File: config.mk
export PLATFORM = asap7
export DESIGN_NAME = mvu_apb_csr
export DESIGN_NICKNAME = d
export VERILOG_FILES = /design/src/rtl/mvu_csr_pkg.sv /design/src/rtl/mvu_csr_bank.sv /design/src/rtl/mvu_apb_csr.sv
export SDC_FILE = /design/constraint.sdc
export NUM_CORES = 1
export LEC_CHECK = 0
export BUFFER_PORTS_ARGS = -buffer_cell BUFx3_ASAP7_75t_R
export CAP_MARGIN = 20
export CORE_MARGIN = 2
export CORE_UTILIZATION = 51
export CORNER = TC
export CTS_CLUSTER_DIAMETER = 5
export CTS_CLUSTER_SIZE = 25
export DETAILED_ROUTE_END_ITERATION = 6
export PLACE_DENSITY_LB_ADDON = 0.15
export SYNTH_ARGS = -nofsm -noshare
export SYNTH_HDL_FRONTEND = slang
export SYNTH_SLANG_ARGS = --single-unit
File: constraint.sdc
# times in ps, capacitances in fF
create_clock -name clk -period 1920 [get_ports clk]
set_clock_uncertainty 5 [all_clocks]
set_input_delay 384 -clock clk [delete_from_list [all_inputs] [get_ports clk]]
set_output_delay 384 -clock clk [all_outputs]
set_load 1 [all_outputs]
File: src/rtl/mvu_csr_pkg.sv
// Shared register map, field widths and STATUS bit positions for the MVU APB CSR block.
// Optional build macro used by the block: MVU_CSR_PERFCNT_EN (per-MVU BUSYCYC counter).
package mvu_csr_pkg;

  localparam int MVU_NMVU_DEF = 8;
  localparam int MVU_DATA_W   = 32;
  localparam int MVU_PREC_W   = 5;
  localparam int MVU_BADDR_W  = 15;
  localparam int MVU_CNT_W    = 15;
  localparam int MVU_PREC_MAX = 16;

  localparam int STAT_BUSY_BIT = 0;
  localparam int STAT_IRQ_BIT  = 1;

  // Word index within one MVU's 256-byte window (paddr[7:2]).
  typedef enum logic [5:0] {
    REG_CTRL      = 6'd0,
    REG_STATUS    = 6'd1,
    REG_WPREC     = 6'd2,
    REG_IPREC     = 6'd3,
    REG_OPREC     = 6'd4,
    REG_WBADDR    = 6'd5,
    REG_IBADDR    = 6'd6,
    REG_OBADDR    = 6'd7,
    REG_COUNTDOWN = 6'd8,
    REG_IRQ_EN    = 6'd9,
    REG_BUSYCYC   = 6'd10
  } reg_e;

  function automatic logic is_prec_reg(input reg_e r);
    return (r == REG_WPREC) || (r == REG_IPREC) || (r == REG_OPREC);
  endfunction

endpackage

File: src/rtl/mvu_csr_bank.sv
// One MVU channel: job configuration, busy/irq tracking and start pulse generation.
// With MVU_CSR_PERFCNT_EN defined, also a saturating count of busy cycles.
module mvu_csr_bank
  import mvu_csr_pkg::*;
#(
  parameter int PREC_W  = MVU_PREC_W,
  parameter int BADDR_W = MVU_BADDR_W,
  parameter int CNT_W   = MVU_CNT_W
) (
  input  logic               clk,
  input  logic               rst,
  input  logic               wr_en,
  input  reg_e               wr_reg,
  input  logic [31:0]        wr_data,
  input  logic               mvu_done,
  output logic               mvu_start,
  output logic               busy,
  output logic               irq,
  output logic               irq_en,
`ifdef MVU_CSR_PERFCNT_EN
  output logic [31:0]        busycyc,
`endif
  output logic [PREC_W-1:0]  wprec,
  output logic [PREC_W-1:0]  iprec,
  output logic [PREC_W-1:0]  oprec,
  output logic [BADDR_W-1:0] wbaddr,
  output logic [BADDR_W-1:0] ibaddr,
  output logic [BADDR_W-1:0] obaddr,
  output logic [CNT_W-1:0]   countdown
);

  logic               start_q, start_d;
  logic               busy_q, busy_d;
  logic               pend_q, pend_d;
  logic               en_q, en_d;
  logic [PREC_W-1:0]  wprec_q, wprec_d, iprec_q, iprec_d, oprec_q, oprec_d;
  logic [BADDR_W-1:0] wbaddr_q, wbaddr_d, ibaddr_q, ibaddr_d, obaddr_q, obaddr_d;
  logic [CNT_W-1:0]   cnt_q, cnt_d;

  logic unused_wr_data;
  assign unused_wr_data = ^wr_data;

  always_comb begin
    // NOTE: every _d gets its hold value first so no path through this block can infer a latch.
    start_d  = 1'b0;
    busy_d   = busy_q;
    pend_d   = pend_q;
    en_d     = en_q;
    wprec_d  = wprec_q;
    iprec_d  = iprec_q;
    oprec_d  = oprec_q;
    wbaddr_d = wbaddr_q;
    ibaddr_d = ibaddr_q;
    obaddr_d = obaddr_q;
    cnt_d    = cnt_q;
    if (wr_en) begin
      case (wr_reg)
        REG_CTRL:      start_d  = wr_data[0];
        REG_STATUS:    if (wr_data[STAT_IRQ_BIT]) pend_d = 1'b0;
        REG_WPREC:     wprec_d  = wr_data[PREC_W-1:0];
        REG_IPREC:     iprec_d  = wr_data[PREC_W-1:0];
        REG_OPREC:     oprec_d  = wr_data[PREC_W-1:0];
        REG_WBADDR:    wbaddr_d = wr_data[BADDR_W-1:0];
        REG_IBADDR:    ibaddr_d = wr_data[BADDR_W-1:0];
        REG_OBADDR:    obaddr_d = wr_data[BADDR_W-1:0];
        REG_COUNTDOWN: cnt_d    = wr_data[CNT_W-1:0];
        REG_IRQ_EN:    en_d     = wr_data[0];
        default:       ;
      endcase
    end
    // Done after the W1C so a same-cycle completion keeps the interrupt pending.
    if (mvu_done && busy_q) begin
      busy_d = 1'b0;
      if (en_q) pend_d = 1'b1;
    end
    if (start_d) busy_d = 1'b1;
  end

  always_ff @(posedge clk or posedge rst) begin
    if (rst) begin
      start_q  <= 1'b0;
      busy_q   <= 1'b0;
      pend_q   <= 1'b0;
      en_q     <= 1'b0;
      wprec_q  <= '0;
      iprec_q  <= '0;
      oprec_q  <= '0;
      wbaddr_q <= '0;
      ibaddr_q <= '0;
      obaddr_q <= '0;
      cnt_q    <= '0;
    end else begin
      // NOTE: non-blocking here so every flop samples the pre-edge values of its peers.
      start_q  <= start_d;
      busy_q   <= busy_d;
      pend_q   <= pend_d;
      en_q     <= en_d;
      wprec_q  <= wprec_d;
      iprec_q  <= iprec_d;
      oprec_q  <= oprec_d;
      wbaddr_q <= wbaddr_d;
      ibaddr_q <= ibaddr_d;
      obaddr_q <= obaddr_d;
      cnt_q    <= cnt_d;
    end
  end

`ifdef MVU_CSR_PERFCNT_EN
  logic [31:0] busycyc_q, busycyc_d;

  always_comb begin
    busycyc_d = busycyc_q;
    if (start_d)                         busycyc_d = '0;
    else if (busy_q && busycyc_q != '1)  busycyc_d = busycyc_q + 32'd1;
  end

  always_ff @(posedge clk or posedge rst) begin
    if (rst) busycyc_q <= '0;
    else     busycyc_q <= busycyc_d;
  end

  assign busycyc = busycyc_q;
`endif

  assign mvu_start = start_q;
  assign busy      = busy_q;
  assign irq       = pend_q;
  assign irq_en    = en_q;
  assign wprec     = wprec_q;
  assign iprec     = iprec_q;
  assign oprec     = oprec_q;
  assign wbaddr    = wbaddr_q;
  assign ibaddr    = ibaddr_q;
  assign obaddr    = obaddr_q;
  assign countdown = cnt_q;

endmodule

File: src/rtl/mvu_apb_csr.sv
// APB slave fronting NMVU matrix-vector units: address decode, error checks and read mux.
// Optional build macro: MVU_CSR_PERFCNT_EN maps a read-only BUSYCYC counter at offset 0x28.
module mvu_apb_csr
  import mvu_csr_pkg::*;
#(
  parameter int NMVU       = MVU_NMVU_DEF,
  parameter int ADDR_WIDTH = 32,
  parameter int DATA_WIDTH = MVU_DATA_W,
  parameter int PREC_W     = MVU_PREC_W,
  parameter int BADDR_W    = MVU_BADDR_W,
  parameter int CNT_W      = MVU_CNT_W
) (
  input  logic                    clk,
  input  logic                    rst,
  input  logic                    psel,
  input  logic                    penable,
  input  logic                    pwrite,
  input  logic [ADDR_WIDTH-1:0]   paddr,
  input  logic [DATA_WIDTH-1:0]   pwdata,
  output logic [DATA_WIDTH-1:0]   prdata,
  output logic                    pready,
  output logic                    pslverr,
  input  logic [NMVU-1:0]         mvu_done,
  output logic [NMVU-1:0]         mvu_start,
  output logic [NMVU*PREC_W-1:0]  wprec,
  output logic [NMVU*PREC_W-1:0]  iprec,
  output logic [NMVU*PREC_W-1:0]  oprec,
  output logic [NMVU*BADDR_W-1:0] wbaddr,
  output logic [NMVU*BADDR_W-1:0] ibaddr,
  output logic [NMVU*BADDR_W-1:0] obaddr,
  output logic [NMVU*CNT_W-1:0]   countdown,
  output logic [NMVU-1:0]         irq
);

  logic                  access;
  logic [3:0]            mvu_idx;
  reg_e                  reg_idx;
  logic [NMVU-1:0]       busy, irq_en, wr_en;
  logic                  sel_busy, mvu_ok, reg_ok, wr_bad, err;
  logic [DATA_WIDTH-1:0] rd_word;
`ifdef MVU_CSR_PERFCNT_EN
  logic [31:0]           busycyc [NMVU];
`endif

  assign access  = psel & penable;
  assign mvu_idx = paddr[11:8];
  assign reg_idx = reg_e'(paddr[7:2]);

  logic unused_paddr;
  assign unused_paddr = ^{paddr[ADDR_WIDTH-1:12], paddr[1:0]};

  for (genvar i = 0; i < NMVU; i++) begin : g_bank
    mvu_csr_bank #(
      .PREC_W (PREC_W),
      .BADDR_W(BADDR_W),
      .CNT_W  (CNT_W)
    ) u_bank (
      .clk      (clk),
      .rst      (rst),
      .wr_en    (wr_en[i]),
      .wr_reg   (reg_idx),
      .wr_data  (pwdata),
      .mvu_done (mvu_done[i]),
      .mvu_start(mvu_start[i]),
      .busy     (busy[i]),
      .irq      (irq[i]),
      .irq_en   (irq_en[i]),
`ifdef MVU_CSR_PERFCNT_EN
      .busycyc  (busycyc[i]),
`endif
      .wprec    (wprec[i*PREC_W +: PREC_W]),
      .iprec    (iprec[i*PREC_W +: PREC_W]),
      .oprec    (oprec[i*PREC_W +: PREC_W]),
      .wbaddr   (wbaddr[i*BADDR_W +: BADDR_W]),
      .ibaddr   (ibaddr[i*BADDR_W +: BADDR_W]),
      .obaddr   (obaddr[i*BADDR_W +: BADDR_W]),
      .countdown(countdown[i*CNT_W +: CNT_W])
    );
  end

  // Selected-channel read word and busy flag; an out-of-range index selects nothing.
  always_comb begin
    sel_busy = 1'b0;
    rd_word  = '0;
    for (int i = 0; i < NMVU; i++) begin
      if (mvu_idx == 4'(i)) begin
        sel_busy = busy[i];
        case (reg_idx)
          REG_STATUS: begin
            rd_word[STAT_BUSY_BIT] = busy[i];
            rd_word[STAT_IRQ_BIT]  = irq[i];
          end
          REG_WPREC:     rd_word = DATA_WIDTH'(wprec[i*PREC_W +: PREC_W]);
          REG_IPREC:     rd_word = DATA_WIDTH'(iprec[i*PREC_W +: PREC_W]);
          REG_OPREC:     rd_word = DATA_WIDTH'(oprec[i*PREC_W +: PREC_W]);
          REG_WBADDR:    rd_word = DATA_WIDTH'(wbaddr[i*BADDR_W +: BADDR_W]);
          REG_IBADDR:    rd_word = DATA_WIDTH'(ibaddr[i*BADDR_W +: BADDR_W]);
          REG_OBADDR:    rd_word = DATA_WIDTH'(obaddr[i*BADDR_W +: BADDR_W]);
          REG_COUNTDOWN: rd_word = DATA_WIDTH'(countdown[i*CNT_W +: CNT_W]);
          REG_IRQ_EN:    rd_word = DATA_WIDTH'(irq_en[i]);
`ifdef MVU_CSR_PERFCNT_EN
          REG_BUSYCYC:   rd_word = DATA_WIDTH'(busycyc[i]);
`endif
          default:       rd_word = '0;
        endcase
      end
    end
  end

  always_comb begin
    mvu_ok = (int'(mvu_idx) < NMVU);
`ifdef MVU_CSR_PERFCNT_EN
    reg_ok = (reg_idx <= REG_BUSYCYC);
    wr_bad = (reg_idx == REG_BUSYCYC);
`else
    reg_ok = (reg_idx <= REG_IRQ_EN);
    wr_bad = 1'b0;
`endif
    if (is_prec_reg(reg_idx) && (pwdata == '0 || pwdata > DATA_WIDTH'(MVU_PREC_MAX))) wr_bad = 1'b1;
    if (reg_idx == REG_CTRL && pwdata[0] && sel_busy) wr_bad = 1'b1;
    err = access && (!mvu_ok || !reg_ok || (pwrite && wr_bad));
    wr_en = '0;
    for (int i = 0; i < NMVU; i++) begin
      wr_en[i] = access && pwrite && !err && (mvu_idx == 4'(i));
    end
  end

  assign pready  = 1'b1;
  assign pslverr = err;
  assign prdata  = (access && !pwrite && !err) ? rd_word : '0;

endmodule

======== Word level (Yosys, flattened, before mapping) ========
Cells that the tools add are included.
cells by class
  magnitude comparators ................... 3
  reduce and logical (&&, ||, !) cells .... 109
  mux-type cells .......................... 100
  bitwise gates (word level) .............. 1
  equality and inequality tests ........... 16
operator list
  operator               number
  $pmux W30 S8           7
  $mux W32               8
  $pmux W2 S9            8
  $reduce_and A2 Y1      64
  $pmux W13 S7           1
  $mux W1                75
  $gt A32 B5 Y1 const B  1
  $logic_not A32 Y1      1
  $logic_and A1 B1 Y1    25
  $eq A6 B3 Y1 const B   4
  $eq A4 B3 Y1 const B   4
  $reduce_bool A2 Y1     8
  $mux W15               1
  $eq A6 B2 Y1 const B   2
  $eq A6 B4 Y1 const B   2
  $eq A4 B2 Y1 const B   2
  $eq A6 B1 Y1 const B   1
  $le A6 B4 Y1 const B   1
  $logic_not A6 Y1       1
  $logic_or A1 B1 Y1     5
  $eq A4 B1 Y1 const B   1
  $logic_not A1 Y1       4
  $logic_not A4 Y1       1
  $lt A4 B4 Y1 const B   1
  $and A1 B1 Y1          1
word-level totals
  bits of input ports ..................... 77
  flip-flop bits (word level) ............. 632
  output and inout bits ................... 650
  logic and storage cells ................. 317

======== Depth between registers and ports, before layout ========
Gate-level depths: netlist of the first run.
  depth after elaboration ................. 20
  depth in mapped cells ................... 12
  gate-level depth less buffers ........... 7

======== Hierarchy ========
A second synthesis of the first run with hierarchy kept.
second synthesis, totals
  cells, all modules ...................... 3536
  area total of the unflattened synthesis .. 492.308 um^2
modules (own cells, without submodules)
  module        cells each  times used  area an instance (um^2)  sequential area each (um^2)
  mvu_csr_bank  358         8           51.919                   29.947
  mvu_apb_csr   672         1           76.953                   0.000

======== Worst setup path after synthesis of the first run ========
OpenSTA, ideal clock, no wires.
  kind .................................... input port to output port
  start ................................... input port paddr[2]
  end ..................................... output port prdata[7]
  data required time ...................... 1531.0 ps
  arrival ................................. 666.2 ps
  buffers on the path ..................... 4
  setup slack ............................. 864.8 ps
  stages on the path ...................... 10
  cells stage by stage .................... BUFx3 INVx1 OR5x1 BUFx2 BUFx3 BUFx2 OA21x2 OA22x2 OA211x2 AOI21x1
on the way
  cells in the longest elaborated chain, start to end .. 18
  elaborated cells between the ends (all ways) .. 41
  classes of those cells .................. order compare (1); eq/ne (8); mux (19); reduce/logical (13)
RTL lines
  element                               RTL line            source
  from (decl)                           mvu_apb_csr.sv:18   input logic [ADDR_WIDTH-1:0] paddr,
  $eq A6 B4 Y1 (tied with other cells)  mvu_apb_csr.sv:88   case (reg_idx)
  $pmux W13 S7                          mvu_apb_csr.sv:88
  $mux W15                              mvu_apb_csr.sv:86   if (mvu_idx == 4'(i)) begin
  $pmux W30 S8                          mvu_apb_csr.sv:88
  $mux W32                              mvu_apb_csr.sv:86
  $pmux W30 S8                          mvu_apb_csr.sv:88
  $mux W32                              mvu_apb_csr.sv:86
  $pmux W30 S8                          mvu_apb_csr.sv:88
  [... 2 more ...]                      n/a
  $mux W32                              mvu_apb_csr.sv:86
  $pmux W30 S8                          mvu_apb_csr.sv:88
  $mux W32                              mvu_apb_csr.sv:86
  $pmux W30 S8                          mvu_apb_csr.sv:88
  $mux W32                              mvu_apb_csr.sv:86
  $pmux W30 S8                          mvu_apb_csr.sv:88
  $mux W32                              mvu_apb_csr.sv:86
  $mux W32 (*)                          mvu_apb_csr.sv:130  assign prdata = (access && !pwrite && !err) ? rd_word : '0;
  to (decl)                             mvu_apb_csr.sv:20   output logic [DATA_WIDTH-1:0] prdata,
Mark *: on every way between the ends. The rest lies on a longest branch, timed or not.

======== Worst setup path in the final report of the first run ========
  start ................................... input port paddr[2]
  end ..................................... output port prdata[9]
Same word-level chain as after synthesis.

==> tab_implementation.tex, run 1 <==
\begin{tabular}{lr}
\hline
Metric & Value \\
\hline
\multicolumn{2}{l}{\textbf{Yosys}} \\
Sequential element share of the synthesized area & approximately 50\% \\
Yosys warning count & 1 \\
Synthesized instance count & roughly 3500 \\
Post-synthesis share of cell area spent on full adders, half adders and majority gates & 0\% \\
Mean Syn Cell Area & 0.1399 um\^{}2 \\
Xor and xnor area share after synthesis & less than 1\% \\
Post-synthesis sequential element count & 632 \\
Number of library cell types mapped by synthesis & 38 \\
Post-synthesis async set-or-reset flop share & 100.0\% \\
Largest family of logic cells by synthesized area & compound AO/OA/AOI/OAI gates \\
Dominant register cell in the synthesized netlist & DFFASRHQNx1 \\
Complex-gate fraction of the synthesized area & roughly 25\% \\
Mapped Area & 492.6 um\^{}2 \\
Simple-gate share of the synthesized area & about 15\% \\
\multicolumn{2}{l}{\textbf{Power}} \\
Internal Dissipation & roughly 0.76 mW \\
Proportion of total power due to net switching & roughly 25\% \\
Worst IR Drop VDD & 1.033 mV \\
Fraction of power consumed by combinational cells & under 10\% \\
Sequential fraction of design power & between 30\% and 40\% \\
Total net switching power & around 0.25 mW \\
Power density normalized to cell area & 1648 nW/um\^{}2 \\
P\_leak & 642.5 nW \\
Clock network power share & around 64\% \\
\multicolumn{2}{l}{\textbf{Timing}} \\
Setup tns final & 0 ps \\
Achievable Freq & between 700 and 800 MHz \\
Final Setup Violations & 0 \\
Clock period minus final worst setup slack & 1346 ps \\
Final clock period utilization by the worst path & a little over two thirds \\
Number of failing hold endpoints at the final stage & 0 \\
Number of slew-limit violations in the final report & 0 \\
Least-Margin Pin Slew & about 290 ps \\
Unrepaired setup endpoints after global routing & no \\
Relative slew slack & between 10\% and 20\% \\
\multicolumn{2}{l}{\textbf{Floorplanning}} \\
CORE AREA & approximately 950 um\^{}2 \\
Floorplan die width & 35.08 um \\
Total Die Area & about 1200 um\^{}2 \\
Vertical die dimension & 35.08 um \\
Core Rows & approximately 110 \\
\# IOs & 727 \\
Initial core utilization & 51.64\% \\
\multicolumn{2}{l}{\textbf{Route}} \\
Via count & 40490 \\
DRC violation count after routing & 0 \\
WL per Instance & $\sim$3.4 um \\
Violation count after the first detailed-route iteration & 1177 \\
Initial DRT Pass Iterations & 5 \\
Via density & roughly 8 \\
Wire length after detailed routing & $\sim$17 mm \\
Antenna violation net count after detailed routing & 0 \\
\multicolumn{2}{l}{\textbf{Placement}} \\
Hpwl dp & 12.23 mm \\
Cell area after placement & roughly 570 um\^{}2 \\
Final estimated routing congestion in global placement & between 0.6 and 0.7 \\
Number of buffer cells added on primary ports & about 690 \\
\multicolumn{2}{l}{\textbf{Critical path}} \\
Delay-heaviest family, CP & simple AND/OR/NAND/NOR gates \\
Startpoint types & input pin \\
Cells along the critical path & BUFx3 > OR4x1 > OR3x1 > BUFx3 > OA222x2 > OA21x2 > OA222x2 > AND3x1 > NOR2x1 > BUFx3 \\
Cell with the largest stage delay on the worst path & OR3x1 \\
Highest fanout seen on the critical path & 62 \\
Data arrival time at the worst-slack endpoint & between 900 and 1000 ps \\
Worst setup path category & input pin to output port \\
Setup crit end kind & output port \\
Crit path required time & between 1500 and 2000 ps \\
Most common cell on crit path & BUFx3 \\
Slowest stage delay, CP & about 110 ps \\
Total buffers and inverters traversed by the critical path & 3 \\
\multicolumn{2}{l}{\textbf{Global route}} \\
Total Routing Usage GR & between 15 and 20\% \\
Pin count of the biggest net entering global routing & 117 \\
Wire length of the first global-routing pass & 23.55 mm \\
Gr ovfl total & 0 \\
Number of global-route vias before repair & between 30000 and 40000 \\
\multicolumn{2}{l}{\textbf{Cells and area}} \\
Core occupancy in the finished layout & $\sim$64\% \\
Diodes inserted & 0 \\
Fin area & between 600 and 700 um\^{}2 \\
Fraction of layout cells with a size suffix above 1 & 39.73\% \\
Area delta synth->final & 24.46\% \\
Final net count & roughly 4800 \\
\multicolumn{2}{l}{\textbf{CTS}} \\
Clock tree from TritonCTS & done \\
Inserted Clock Buffers & 100 \\
Buffers from clock root to sink, at most & 3 \\
Number of gates resized after cts & 0 \\
Clock slew at reported path FFs & 11 ps \\
H-tree lvl count & 3 \\
Post-CTS repair timing setup buffer count & 0 \\
Clock latency of the later-clocked register in the worst-skew pair & roughly 110 ps \\
Hold-fix buffers at CTS & 0 \\
CTS Sinks & around 630 \\
Root buffer cell & BUFx8 \\
\multicolumn{2}{l}{\textbf{Flow run}} \\
MaxCap Viol Count & 0 \\
\multicolumn{2}{l}{\textbf{Status}} \\
Run status & completed \\
\multicolumn{2}{l}{\textbf{Hold path}} \\
HP Class & register to register \\
\hline
\end{tabular}
## cell type report
class	instances	area [um^2]
Timing Repair Buffer	749	66.51
Tie cell	650	28.43
Fill cell	5207	340.9
Sequential cell	632	239.6
Clock inverter	44	5.147
Tap cell	286	8.340
Clock buffer	144	38.83
Multi-Input combinational cell	1903	197.5
Inverter	655	28.78
## cells in the final DEF (no fill, tap or decap), types with 11 or more instances in the layout
| cell type | instances |
|---|---|
| INVx4 | 15 |
| BUFx16f | 93 |
| BUFx3 | 742 |
| AND4x1 | 14 |
| AND3x1 | 19 |
| TIELOx1 | 17 |
| INVx3 | 11 |
| NAND2x1 | 499 |
| NOR2x1 | 19 |
| OR2x2 | 36 |
| OAI22x1 | 19 |
| OR3x1 | 152 |
| OR4x1 | 29 |
| OA22x2 | 109 |
| AO32x1 | 17 |
| AOI22x1 | 16 |
| OA222x2 | 90 |
| NOR2x2 | 11 |
| TIEHIx1 | 633 |
| AND2x2 | 33 |
| OA21x2 | 648 |
| BUFx10 | 27 |
| INVx1 | 652 |
| DFFASRHQNx1 | 632 |
| OAI21x1 | 35 |
| AO21x1 | 96 |
| BUFx8 | 17 |
| OA211x2 | 25 |
## routing by layer
| layer | wire (um) | up-vias | part of all wire, % | GRT usage (%) |
|---|---|---|---|---|
| M2 | 5230 | 22360 | 31 | 35.07 |
| M5 | 744 | 22 | 4.4 | 4.158 |
| M3 | 8049 | 4245 | 47 | 31.59 |
| M4 | 2991 | 648 | 18 | 7.461 |
| M1 | - | 13210 | - | - |
| M7 | 0 | - | 0 | 0 |
| M6 | 9 | 0 | 0.053 | 0 |
## synthesized netlist by cell type (2+ instances only)
library cell / count / area share, %
DFFASRHQNx1: 632 / 49
NOR2x1: 19 / 0.34
OAI21x1: 35 / 0.83
OAI22x1: 19 / 0.56
AO32x1: 17 / 0.40
OA21x2: 648 / 13
BUFx6f: 10 / 0.30
AO221x1: 3 / 0.089
BUFx5: 2 / 0.047
OR4x1: 29 / 0.60
NOR2x2: 11 / 0.33
AOI21x1: 10 / 0.24
OR3x1: 152 / 2.7
BUFx12f: 7 / 0.37
OA211x2: 25 / 0.59
OA22x2: 109 / 3.2
BUFx2: 265 / 3.9
AND5x1: 9 / 0.21
AND2x2: 33 / 0.59
NAND2x1: 499 / 8.9
AO21x1: 96 / 1.7
INVx1: 654 / 5.8
OA31x2: 5 / 0.22
AOI22x1: 16 / 0.47
OR5x1: 5 / 0.12
OA222x2: 90 / 3.2
OR2x2: 36 / 0.64
AND3x1: 19 / 0.34
BUFx3: 44 / 0.78
AND4x1: 14 / 0.29
## state kept, by name, indices dropped and copies added (netlist names)
name,cells
g_bank.u_bank.countdown,120
g_bank.u_bank.busy,8
g_bank.u_bank.irq_en,8
g_bank.u_bank.iprec,40
g_bank.u_bank.wbaddr,120
g_bank.u_bank.irq,8
g_bank.u_bank.ibaddr,120
g_bank.u_bank.wprec,40
g_bank.u_bank.obaddr,120
g_bank.u_bank.oprec,40
g_bank.u_bank.mvu_start,8
## worst register-to-register path: cells and delay by family (launching register included)
family	cells	stage delay [ps]
simple gates	3	208
compound gates	3	111
flops	1	58
buf+inv	1	23
## power groups by stage
| stage | registers [mW] | logic [mW] | clock network (mW) |
|---|---|---|---|
| 3_3_place_gp | 0.320 | 0.0447 | 0 |
| 2_1_floorplan | 0.327 | 0.0359 | 0 |
| 5_1_grt | 0.313 | 0.0483 | 0.666 |
| 6_report | 0.314 | 0.0461 | 0.650 |
| 3_5_place_dp | 0.320 | 0.0447 | 0 |
| 4_1_cts | 0.314 | 0.0448 | 0.649 |
## worst paths after layout
kind	slack, ps	start	end	depth (start not counted)
max in group asynchronous	1233	rst	g_bank[7].u_bank.iprec[3]$_DFFE_PP0P_	5
min	66	g_bank[7].u_bank.ibaddr[4]$_DFFE_PP0P_	g_bank[7].u_bank.ibaddr[4]$_DFFE_PP0P_	2
max reg2reg	1489	g_bank[5].u_bank.busy$_DFFE_PP0P_	g_bank[2].u_bank.wprec[1]$_DFFE_PP0P_	7
min reg2reg	66	g_bank[7].u_bank.ibaddr[4]$_DFFE_PP0P_	g_bank[7].u_bank.ibaddr[4]$_DFFE_PP0P_	2
min in group asynchronous	275	rst	g_bank[3].u_bank.countdown[10]$_DFFE_PP0P_	2
max	574	paddr[2]	prdata[9]	10
## through the flow
stage | cells | setup slack [ps] | power, mW | hold slack, ps
2_1_floorplan | 4169 | 653.0 | 0.3629 | 63.96
3_3_place_gp | 4873 | 602.5 | 0.3643 | 65.20
3_5_place_dp | 4873 | 602.8 | 0.3644 | 65.70
4_1_cts | 5061 | 602.1 | 1.008 | 66.14
5_1_grt | 5063 | 573.1 | 1.027 | 67.10
6_report | 5063 | 574.1 | 1.010 | 66.38
## logic make-up (layout without fill, tap and decap cells)
| family | Yosys count | in the layout |
|---|---|---|
| simple gates | 828 | 828 |
| flops | 632 | 632 |
| compound gates | 1074 | 1074 |
| buf+inv | 984 | 1592 |
| other cells | 2 | 650 |
| xor+xnor | 1 | 1 |
No activity file was read; power rests on OpenSTA's default activity.
==> run 2, diff against run 1 <==
Settings changed: ABC_AREA from default to 1, CORE_UTILIZATION 51 to 55.
Clock period 1920 ps to 1350 ps, I/O delays scaled along.
==> run 2 against run 1 <==
Effect of this change: the run now ends with slew limit unresolved; critical path depth is 4 higher; synthesized cell count is 25% higher; cell count is 16% higher; area after synthesis is 25% higher; sequential share of layout area is 6.7 points lower; critical endpoint is now prdata[1]; global-route usage is 1.3 points higher; critical path type unchanged.
==> tab_implementation.tex, run 2 <==
\begin{tabular}{lr}
\hline
Metric & Value \\
\hline
\multicolumn{2}{l}{\textbf{Global route}} \\
Number of global-route vias before repair & 39980 (+18\%) \\
Pin count of the biggest net entering global routing & 101 (-14\%) \\
Total Routing Usage GR & 17.25\% (+1.3 points) \\
Wire length of the first global-routing pass & 28.89 mm (+23\%) \\
Gr ovfl total & 0 (unchanged) \\
\multicolumn{2}{l}{\textbf{Power}} \\
Worst IR Drop VDD & 1.549 mV (+50\%) \\
Internal Dissipation & 1.036 mW (+37\%) \\
Total net switching power & 0.3932 mW (+56\%) \\
Fraction of power consumed by combinational cells & 5.2\% (+0.6 points) \\
Sequential fraction of design power & 21.1\% (-9.9 points) \\
Clock network power share & 73.7\% (+9.3 points) \\
Sum of internal, switching and leakage power & 1.430 mW (+42\%) \\
P\_leak & 587.8 nW (-8.5\%) \\
Power density normalized to cell area & 1935 nW/um\^{}2 (+17\%) \\
Proportion of total power due to net switching & 27.49\% (+2.5 points) \\
\multicolumn{2}{l}{\textbf{Flow run}} \\
MaxCap Viol Count & 0 (unchanged) \\
\multicolumn{2}{l}{\textbf{Floorplanning}} \\
Vertical die dimension & 37.49 um (+6.9\%) \\
Initial core utilization & 55.57\% (+3.9 points) \\
\# IOs & 727 (unchanged) \\
CORE AREA & 1110 um\^{}2 (+16\%) \\
Total Die Area & 1406 um\^{}2 (+14\%) \\
Core Rows & 123 (+7.9\%) \\
Floorplan die width & 37.49 um (+6.9\%) \\
\multicolumn{2}{l}{\textbf{Timing}} \\
Clock period minus final worst setup slack & 1162 ps \\
Achievable Freq & 860.9 MHz \\
Hold Slack & 55.36 ps (-11.02 ps) \\
Number of failing hold endpoints at the final stage & 0 (unchanged) \\
Number of slew-limit violations in the final report & 146 (+146) \\
Least-Margin Pin Slew & 359.7 ps (+72.34 ps) \\
Unrepaired setup endpoints after global routing & no \\
Relative slew slack & -12.42\% (-23 points) \\
Final Setup Violations & 0 (unchanged) \\
Final clock period utilization by the worst path & 86.05\% \\
Setup tns final & 0 ps (unchanged) \\
\multicolumn{2}{l}{\textbf{Yosys}} \\
Post-synthesis sequential element count & 632 (unchanged) \\
Number of library cell types mapped by synthesis & 33 (-13\%) \\
Mapped Area & 616.9 um\^{}2 (+25\%) \\
Largest cells by area after synthesis & DFFASRHQNx1 39\%, NOR3x1 16\%, AOI21x1 12\% \\
Area share of the largest cell type after synthesis & 38.84\% (-9.8 points) \\
Post-synthesis async set-or-reset flop share & 100.0\% (unchanged) \\
Yosys warning count & 1 (unchanged) \\
Post-synth top cells & 713 x NOR2x1, 668 x INVx1, 632 x DFFASRHQNx1 \\
Sequential element share of the synthesized area & 38.84\% (-9.8 points) \\
Synthesized instance count & 4402 (+25\%) \\
Mean Syn Cell Area & 0.1401 um\^{}2 (+0.16\%) \\
Post-synthesis cell type with the largest combined area & DFFASRHQNx1 \\
Leading cell type by number of instances after synthesis & NOR2x1 \\
Dominant register cell in the synthesized netlist & DFFASRHQNx1 \\
\multicolumn{2}{l}{\textbf{Critical path}} \\
Worst reg2reg path startpoint & g\_bank[0].u\_bank.busy\$\_DFFE\_PP0P\_ \\
Worst setup slack for register-to-register paths & 775 ps (-714 ps) \\
Reg2Reg Capture Point & g\_bank[3].u\_bank.obaddr[6]\$\_DFFE\_PP0P\_ \\
Data arrival time at the worst-slack endpoint & 887 ps (-70 ps) \\
Highest fanout seen on the critical path & 55 (-11\%) \\
Setup crit end kind & output port \\
Crit path required time & 1075 ps (-456 ps) \\
Worst setup path category & input pin to output port \\
Startpoint types & input pin \\
Reg2reg path depth & 11 (+4) \\
\multicolumn{2}{l}{\textbf{Route}} \\
DRC violation count after routing & 0 (unchanged) \\
Antenna violation net count after detailed routing & 0 (unchanged) \\
Violation count after the first detailed-route iteration & 1047 (-11\%) \\
Wire length after detailed routing & 20.93 mm (+23\%) \\
Wire length on M2 & 6.435 mm (+23\%) \\
Initial DRT Pass Iterations & 4 (-1) \\
Via density & 8.250 (+3.2\%) \\
Detailed-routed wire length on M3 & 9.745 mm (+21\%) \\
Routed M4 length & 3.717 mm (+24\%) \\
WL per Instance & 3.560 um (+5.9\%) \\
Via count & 48490 (+20\%) \\
\multicolumn{2}{l}{\textbf{Cells and area}} \\
Fin cells & 5878 (+16\%) \\
Most frequent cells in the layout & 729 x BUFx3, 713 x NOR2x1, 661 x INVx1 \\
Most frequent standard cell in the layout excluding fill and tap cells & BUFx3 \\
Diodes inserted & 0 (unchanged) \\
Fraction of layout cells with a size suffix above 1 & 18.98\% (-21 points) \\
Area delta synth->final & 19.81\% \\
Fin area & 739.1 um\^{}2 (+21\%) \\
Final net count & 5548 (+16\%) \\
\multicolumn{2}{l}{\textbf{Placement}} \\
Final estimated routing congestion in global placement & 0.6160 (+0.62\%) \\
Total instance count after detailed placement & 5655 (+16\%) \\
Cell area after placement & 688.0 um\^{}2 (+21\%) \\
Hpwl dp & 14.23 mm (+16\%) \\
Number of buffer cells added on primary ports & 686 (unchanged) \\
\multicolumn{2}{l}{\textbf{CTS}} \\
Clock tree from TritonCTS & done \\
Hold-fix buffers at CTS & 0 (unchanged) \\
Root buffer cell & BUFx8 \\
Inserted Clock Buffers & 120 (+20\%) \\
Clock latency of the later-clocked register in the worst-skew pair & 117 ps (+7 ps) \\
CTS Sinks & 632 (unchanged) \\
Buffers from clock root to sink, at most & 3 (unchanged) \\
H-tree lvl count & 3 (unchanged) \\
Number of gates resized after cts & 0 (unchanged) \\
Clock slew at reported path FFs & 11 ps (about the same) \\
Post-CTS repair timing setup buffer count & 0 (unchanged) \\
\multicolumn{2}{l}{\textbf{Hold path}} \\
Worst hold start & g\_bank[7].u\_bank.irq\_en\$\_DFFE\_PP0P\_ \\
Hold-critical path endpoint & g\_bank[7].u\_bank.irq\$\_DFF\_PP0\_ \\
WHS Path Cells & 2 (unchanged) \\
HP Class & register to register \\
\multicolumn{2}{l}{\textbf{Status}} \\
Violated checks & slew limit \\
Run status & finished, violations left \\
\hline
\end{tabular}
[run 2: changes by cell type after synthesis, sizes merged, moves of 112 or more]
cell,change
OR3,-112
NOR2,+691
OA21,-626
BUF,+137
NOR3,+623
NAND2,-389
AOI21,+619
[run 2: worst max path at each step]
stage	start	end	slack [ps]	cells past startpoint
after floorplan	rst	g_bank[0].u_bank.busy$_DFFE_PP0P_	197	1
after global placement	paddr[6]	prdata[1]	224	14
after detailed placement	paddr[6]	prdata[1]	218	14
after CTS	paddr[6]	prdata[1]	213	14
after global routing	paddr[6]	prdata[1]	183	14
final	paddr[6]	prdata[1]	188	14
[run 2: routing by layer]
layer	vias up	track usage, %	share of wire [%]
M4	698	8.585	18
M2	27230	37.95	31
M1	15770	-	-
M5	12	4.981	4.9
M3	4780	33.58	47
M6	0	0	0.014
M7	-	0	0
[run 2: cell families (layout without fill, tap and decap cells)]
| kind of cell | count (synthesis) | in the layout | share of synthesized area [%] |
|---|---|---|---|
| compound gates | 1025 | 1025 | 19.95 |
| xor+xnor | 1 | 1 | 0.02600 |
| buf+inv | 1136 | 1656 | 10.58 |
| flops | 632 | 632 | 38.84 |
| other cells | 2 | 650 | 0.01418 |
| simple gates | 1606 | 1606 | 30.59 |
[run 2: worst max-delay path, cell delays in order]
cell,delay [ps]
BUFx3,14
NOR2x1,33
AND3x1,46
BUFx3,50
NAND2x1,75
INVx3,97
BUFx6f,56
AOI22x1,35
NAND2x1,25
OAI21x1,18
NAND2x1,25
NOR2x1,17
AOI21x1,17
BUFx3,28
[run 2: power groups by stage]
stage,combinational [mW],sequential [mW],clock (mW)
after detailed placement,0.0726,0.308,0
final,0.0741,0.302,1.05
after floorplan,0.0593,0.308,0
after global routing,0.0770,0.302,1.08
after CTS,0.0726,0.302,1.05
after global placement,0.0725,0.308,0
[run 2: final cells by class]
type,count,area (um^2)
Tap cell,308,8.981
Inverter,670,29.66
Multi-Input combinational cell,2632,311.9
Tie cell,650,28.43
Clock buffer,176,46.35
Sequential cell,632,239.6
Timing Repair Buffer,765,70.30
Fill cell,6000,371.0
Clock inverter,45,3.849
[run 2: through the flow]
stage               setup slack (ps)  utilization [%]
finish                         188.4            66.58
global route                   183.3            66.58
CTS                            213.5            66.50
detailed placement             217.6            61.98
global placement               224.3            61.98
floorplan                      197.0                -
==> run 3, diff against run 2 <==
Settings changed: CELL_PAD_IN_SITES_DETAIL_PLACEMENT from default to 0, CELL_PAD_IN_SITES_GLOBAL_PLACEMENT from default to 1, CORE_UTILIZATION 55 to 47.
==> run 3 against run 2 <==
Effect of this change: the flow still finishes with violations (slew limit); power up 11%; largest cell class unchanged; via count about the same; clock power up 15%; worst setup slack better by 56 ps; largest power group unchanged.
==> tab_implementation.tex, run 3 (synthesis results as in run 2) <==
\begin{tabular}{lr}
\hline
Metric & Value \\
\hline
\multicolumn{2}{l}{\textbf{Status}} \\
Run status & finished, violations left \\
Violated checks & slew limit \\
\multicolumn{2}{l}{\textbf{Cells and area}} \\
Diodes inserted & 0 (unchanged) \\
Most frequent cells in the layout & 738 x BUFx3, 713 x NOR2x1, 661 x INVx1 \\
Core occupancy in the finished layout & 57.85\% (-8.7 points) \\
Area delta synth->final & 21.66\% \\
Final-layout fill cell count & 7216 (+20\%) \\
Most frequent standard cell in the layout excluding fill and tap cells & BUFx3 \\
Fraction of layout cells with a size suffix above 1 & 19.50\% (+0.52 points) \\
Final net count & 5578 (+0.54\%) \\
\multicolumn{2}{l}{\textbf{Timing}} \\
Number of failing hold endpoints at the final stage & 0 (unchanged) \\
Relative slew slack & -29.92\% (-18 points) \\
Clock period minus final worst setup slack & 1106 ps (-55.58 ps) \\
Setup tns final & 0 ps (unchanged) \\
Unrepaired setup endpoints after global routing & no \\
Number of slew-limit violations in the final report & 118 (-19\%) \\
Final Setup Violations & 0 (unchanged) \\
Final clock period utilization by the worst path & 81.93\% (-4.1 points) \\
Achievable Freq & 904.1 MHz (+5.0\%) \\
Least-Margin Pin Slew & 415.7 ps (+56.00 ps) \\
\multicolumn{2}{l}{\textbf{Critical path}} \\
Startpoint types & input pin \\
Reg2Reg Capture Point & g\_bank[1].u\_bank.obaddr[10]\$\_DFFE\_PP0P\_ \\
Delay-heaviest family, CP & simple AND/OR/NAND/NOR gates \\
Worst setup slack for register-to-register paths & 792 ps (+16 ps) \\
Cells along the critical path & BUFx3 > NOR2x1 > AND3x1 > BUFx3 > NAND2x1 > BUFx6f > NOR2x1 > NOR2x1 > NAND3x1 > OAI21x1 > NAND2x1 > NOR2x1 > AOI21x1 > BUFx3 \\
Reg2reg path depth & 10 (-1) \\
Total buffers and inverters traversed by the critical path & 4 (-1) \\
Worst reg2reg path startpoint & g\_bank[0].u\_bank.busy\$\_DFFE\_PP0P\_ \\
Slowest stage delay, CP & 81 ps (-16 ps) \\
Setup crit end kind & output port \\
Cell with the largest stage delay on the worst path & BUFx3 \\
Crit path required time & 1075 ps (about the same) \\
Worst setup path category & input pin to output port \\
Data arrival time at the worst-slack endpoint & 831 ps (-56 ps) \\
Highest fanout seen on the critical path & 53 (-3.6\%) \\
Most common cell on crit path & NOR2x1 \\
\multicolumn{2}{l}{\textbf{Power}} \\
Power density normalized to cell area & 2120 nW/um\^{}2 (+9.6\%) \\
Worst IR Drop VDD & 1.306 mV (-16\%) \\
P\_leak & 604.7 nW (+2.9\%) \\
\multicolumn{2}{l}{\textbf{Route}} \\
WL per Instance & 3.693 um (+3.7\%) \\
Violation count after the first detailed-route iteration & 911 (-13\%) \\
Initial DRT Pass Iterations & 4 (unchanged) \\
Via density & 8.170 (-0.96\%) \\
Wire length after detailed routing & 21.93 mm (+4.8\%) \\
Antenna violation net count after detailed routing & 0 (unchanged) \\
DRC violation count after routing & 0 (unchanged) \\
Via count & 48520 (+0.066\%) \\
\multicolumn{2}{l}{\textbf{CTS}} \\
CTS Sinks & 632 (unchanged) \\
Buffers from clock root to sink, at most & 3 (unchanged) \\
Root buffer cell & BUFx8 \\
Post-CTS repair timing setup buffer count & 0 (unchanged) \\
Hold-fix buffers at CTS & 0 (unchanged) \\
H-tree lvl count & 4 (+1) \\
Clock slew at reported path FFs & 8 ps (-3 ps) \\
Clock tree from TritonCTS & done \\
Number of gates resized after cts & 0 (unchanged) \\
Inserted Clock Buffers & 132 (+10\%) \\
Clock latency of the later-clocked register in the worst-skew pair & 118 ps (+2 ps) \\
\multicolumn{2}{l}{\textbf{Global route}} \\
Wire length of the first global-routing pass & 29.95 mm (+3.7\%) \\
Gr ovfl total & 0 (unchanged) \\
Busiest metal layer after global routing & M2 \\
Number of global-route vias before repair & 39940 (-0.10\%) \\
Pin count of the biggest net entering global routing & 114 (+13\%) \\
Total Routing Usage GR & 15.71\% (-1.5 points) \\
M4 Usage GRT & 8.245\% (-0.34 points) \\
Global-route track usage on M2 & 34.80\% (-3.2 points) \\
GRT M3 Usage & 30.55\% (-3.0 points) \\
\multicolumn{2}{l}{\textbf{Hold path}} \\
HP Class & register to register \\
WHS Path Cells & 2 (unchanged) \\
Worst hold start & g\_bank[2].u\_bank.irq\_en\$\_DFFE\_PP0P\_ \\
Hold-critical path endpoint & g\_bank[2].u\_bank.irq\$\_DFF\_PP0\_ \\
\multicolumn{2}{l}{\textbf{Placement}} \\
Number of buffer cells added on primary ports & 686 (unchanged) \\
Final estimated routing congestion in global placement & 0.6027 (-2.2\%) \\
Hpwl dp & 15.03 mm (+5.6\%) \\
\multicolumn{2}{l}{\textbf{Floorplanning}} \\
CORE AREA & 1297 um\^{}2 (+17\%) \\
Initial core utilization & 47.55\% (-8.0 points) \\
Floorplan die width & 40.23 um (+7.3\%) \\
Core Rows & 133 (+8.1\%) \\
Vertical die dimension & 40.23 um (+7.3\%) \\
Total Die Area & 1618 um\^{}2 (+15\%) \\
\# IOs & 727 (unchanged) \\
\multicolumn{2}{l}{\textbf{Flow run}} \\
MaxCap Viol Count & 0 (unchanged) \\
\hline
\end{tabular}
[run 3: cell count changes in the layout (fill, tap and decap cells not counted), moves of 6 or more]
cell	before	now
BUFx16f	114	135
BUFx3	729	738
BUFx6f	26	32
BUFx10	23	36
INVx3	26	7
[run 3: worst max path at each step]
| stage | startpoint | to | depth (start not counted) |
|---|---|---|---|
| CTS | paddr[6] | prdata[0] | 14 |
| detailed placement | paddr[6] | prdata[0] | 14 |
| floorplan | rst | g_bank[0].u_bank.busy$_DFFE_PP0P_ | 1 |
| global route | paddr[6] | prdata[0] | 14 |
| global placement | paddr[6] | prdata[0] | 14 |
| finish | paddr[6] | prdata[0] | 14 |
[run 3: worst reg2reg max path, stage delays in order, from the launching register on]
cell and delay, ps:
DFFASRHQNx1 68, INVx1 25, NAND3x1 14, NAND2x1 23
NOR3x1 20, OAI21x1 16, AOI21x1 33, NAND3x1 136
BUFx10 86, NOR3x1 87, NOR2x1 17
[run 3: report_power, final]
part	internal (mW)	leakage, nW	switching [mW]	total, mW
logic	0.00909	426	0.0657	0.0752
clock network	0.856	89.7	0.357	1.21
registers	0.303	88.7	0.000248	0.303
total	1.17	605	0.423	1.59
[run 3: area by class of cell]
type / instances / area (um^2) / area share [%]
Clock buffer: 206 / 54.69 / 7.287
Clock inverter: 33 / 4.359 / 0.5809
Inverter: 670 / 29.66 / 3.952
Multi-Input combinational cell: 2632 / 311.9 / 41.57
Sequential cell: 632 / 239.6 / 31.92
Tap cell: 333 / 9.710 / 1.294
Tie cell: 650 / 28.43 / 3.788
Timing Repair Buffer: 783 / 72.11 / 9.609
[run 3: routing by layer]
layer / wire length [um] / vias up
M7: 0 / -
M1: - / 15840
M4: 3355 / 633
M6: 4 / 2
M5: 841 / 6
M2: 7478 / 28010
M3: 10250 / 4036
[run 3: through the flow]
step | hold slack (ps) | cells | worst slack [ps] | power [mW] | cell area [um^2]
after floorplan | 53.87 | 5050 | 197.0 | 0.3674 | 645.2
after detailed placement | 56.63 | 5698 | 301.3 | 0.3822 | 690.8
after global routing | 58.56 | 5939 | 233.3 | 1.621 | 750.5
final | 56.67 | 5939 | 243.9 | 1.591 | 750.5
after CTS | 54.52 | 5937 | 301.3 | 1.590 | 749.9
after global placement | 56.00 | 5698 | 301.9 | 0.3822 | 690.8
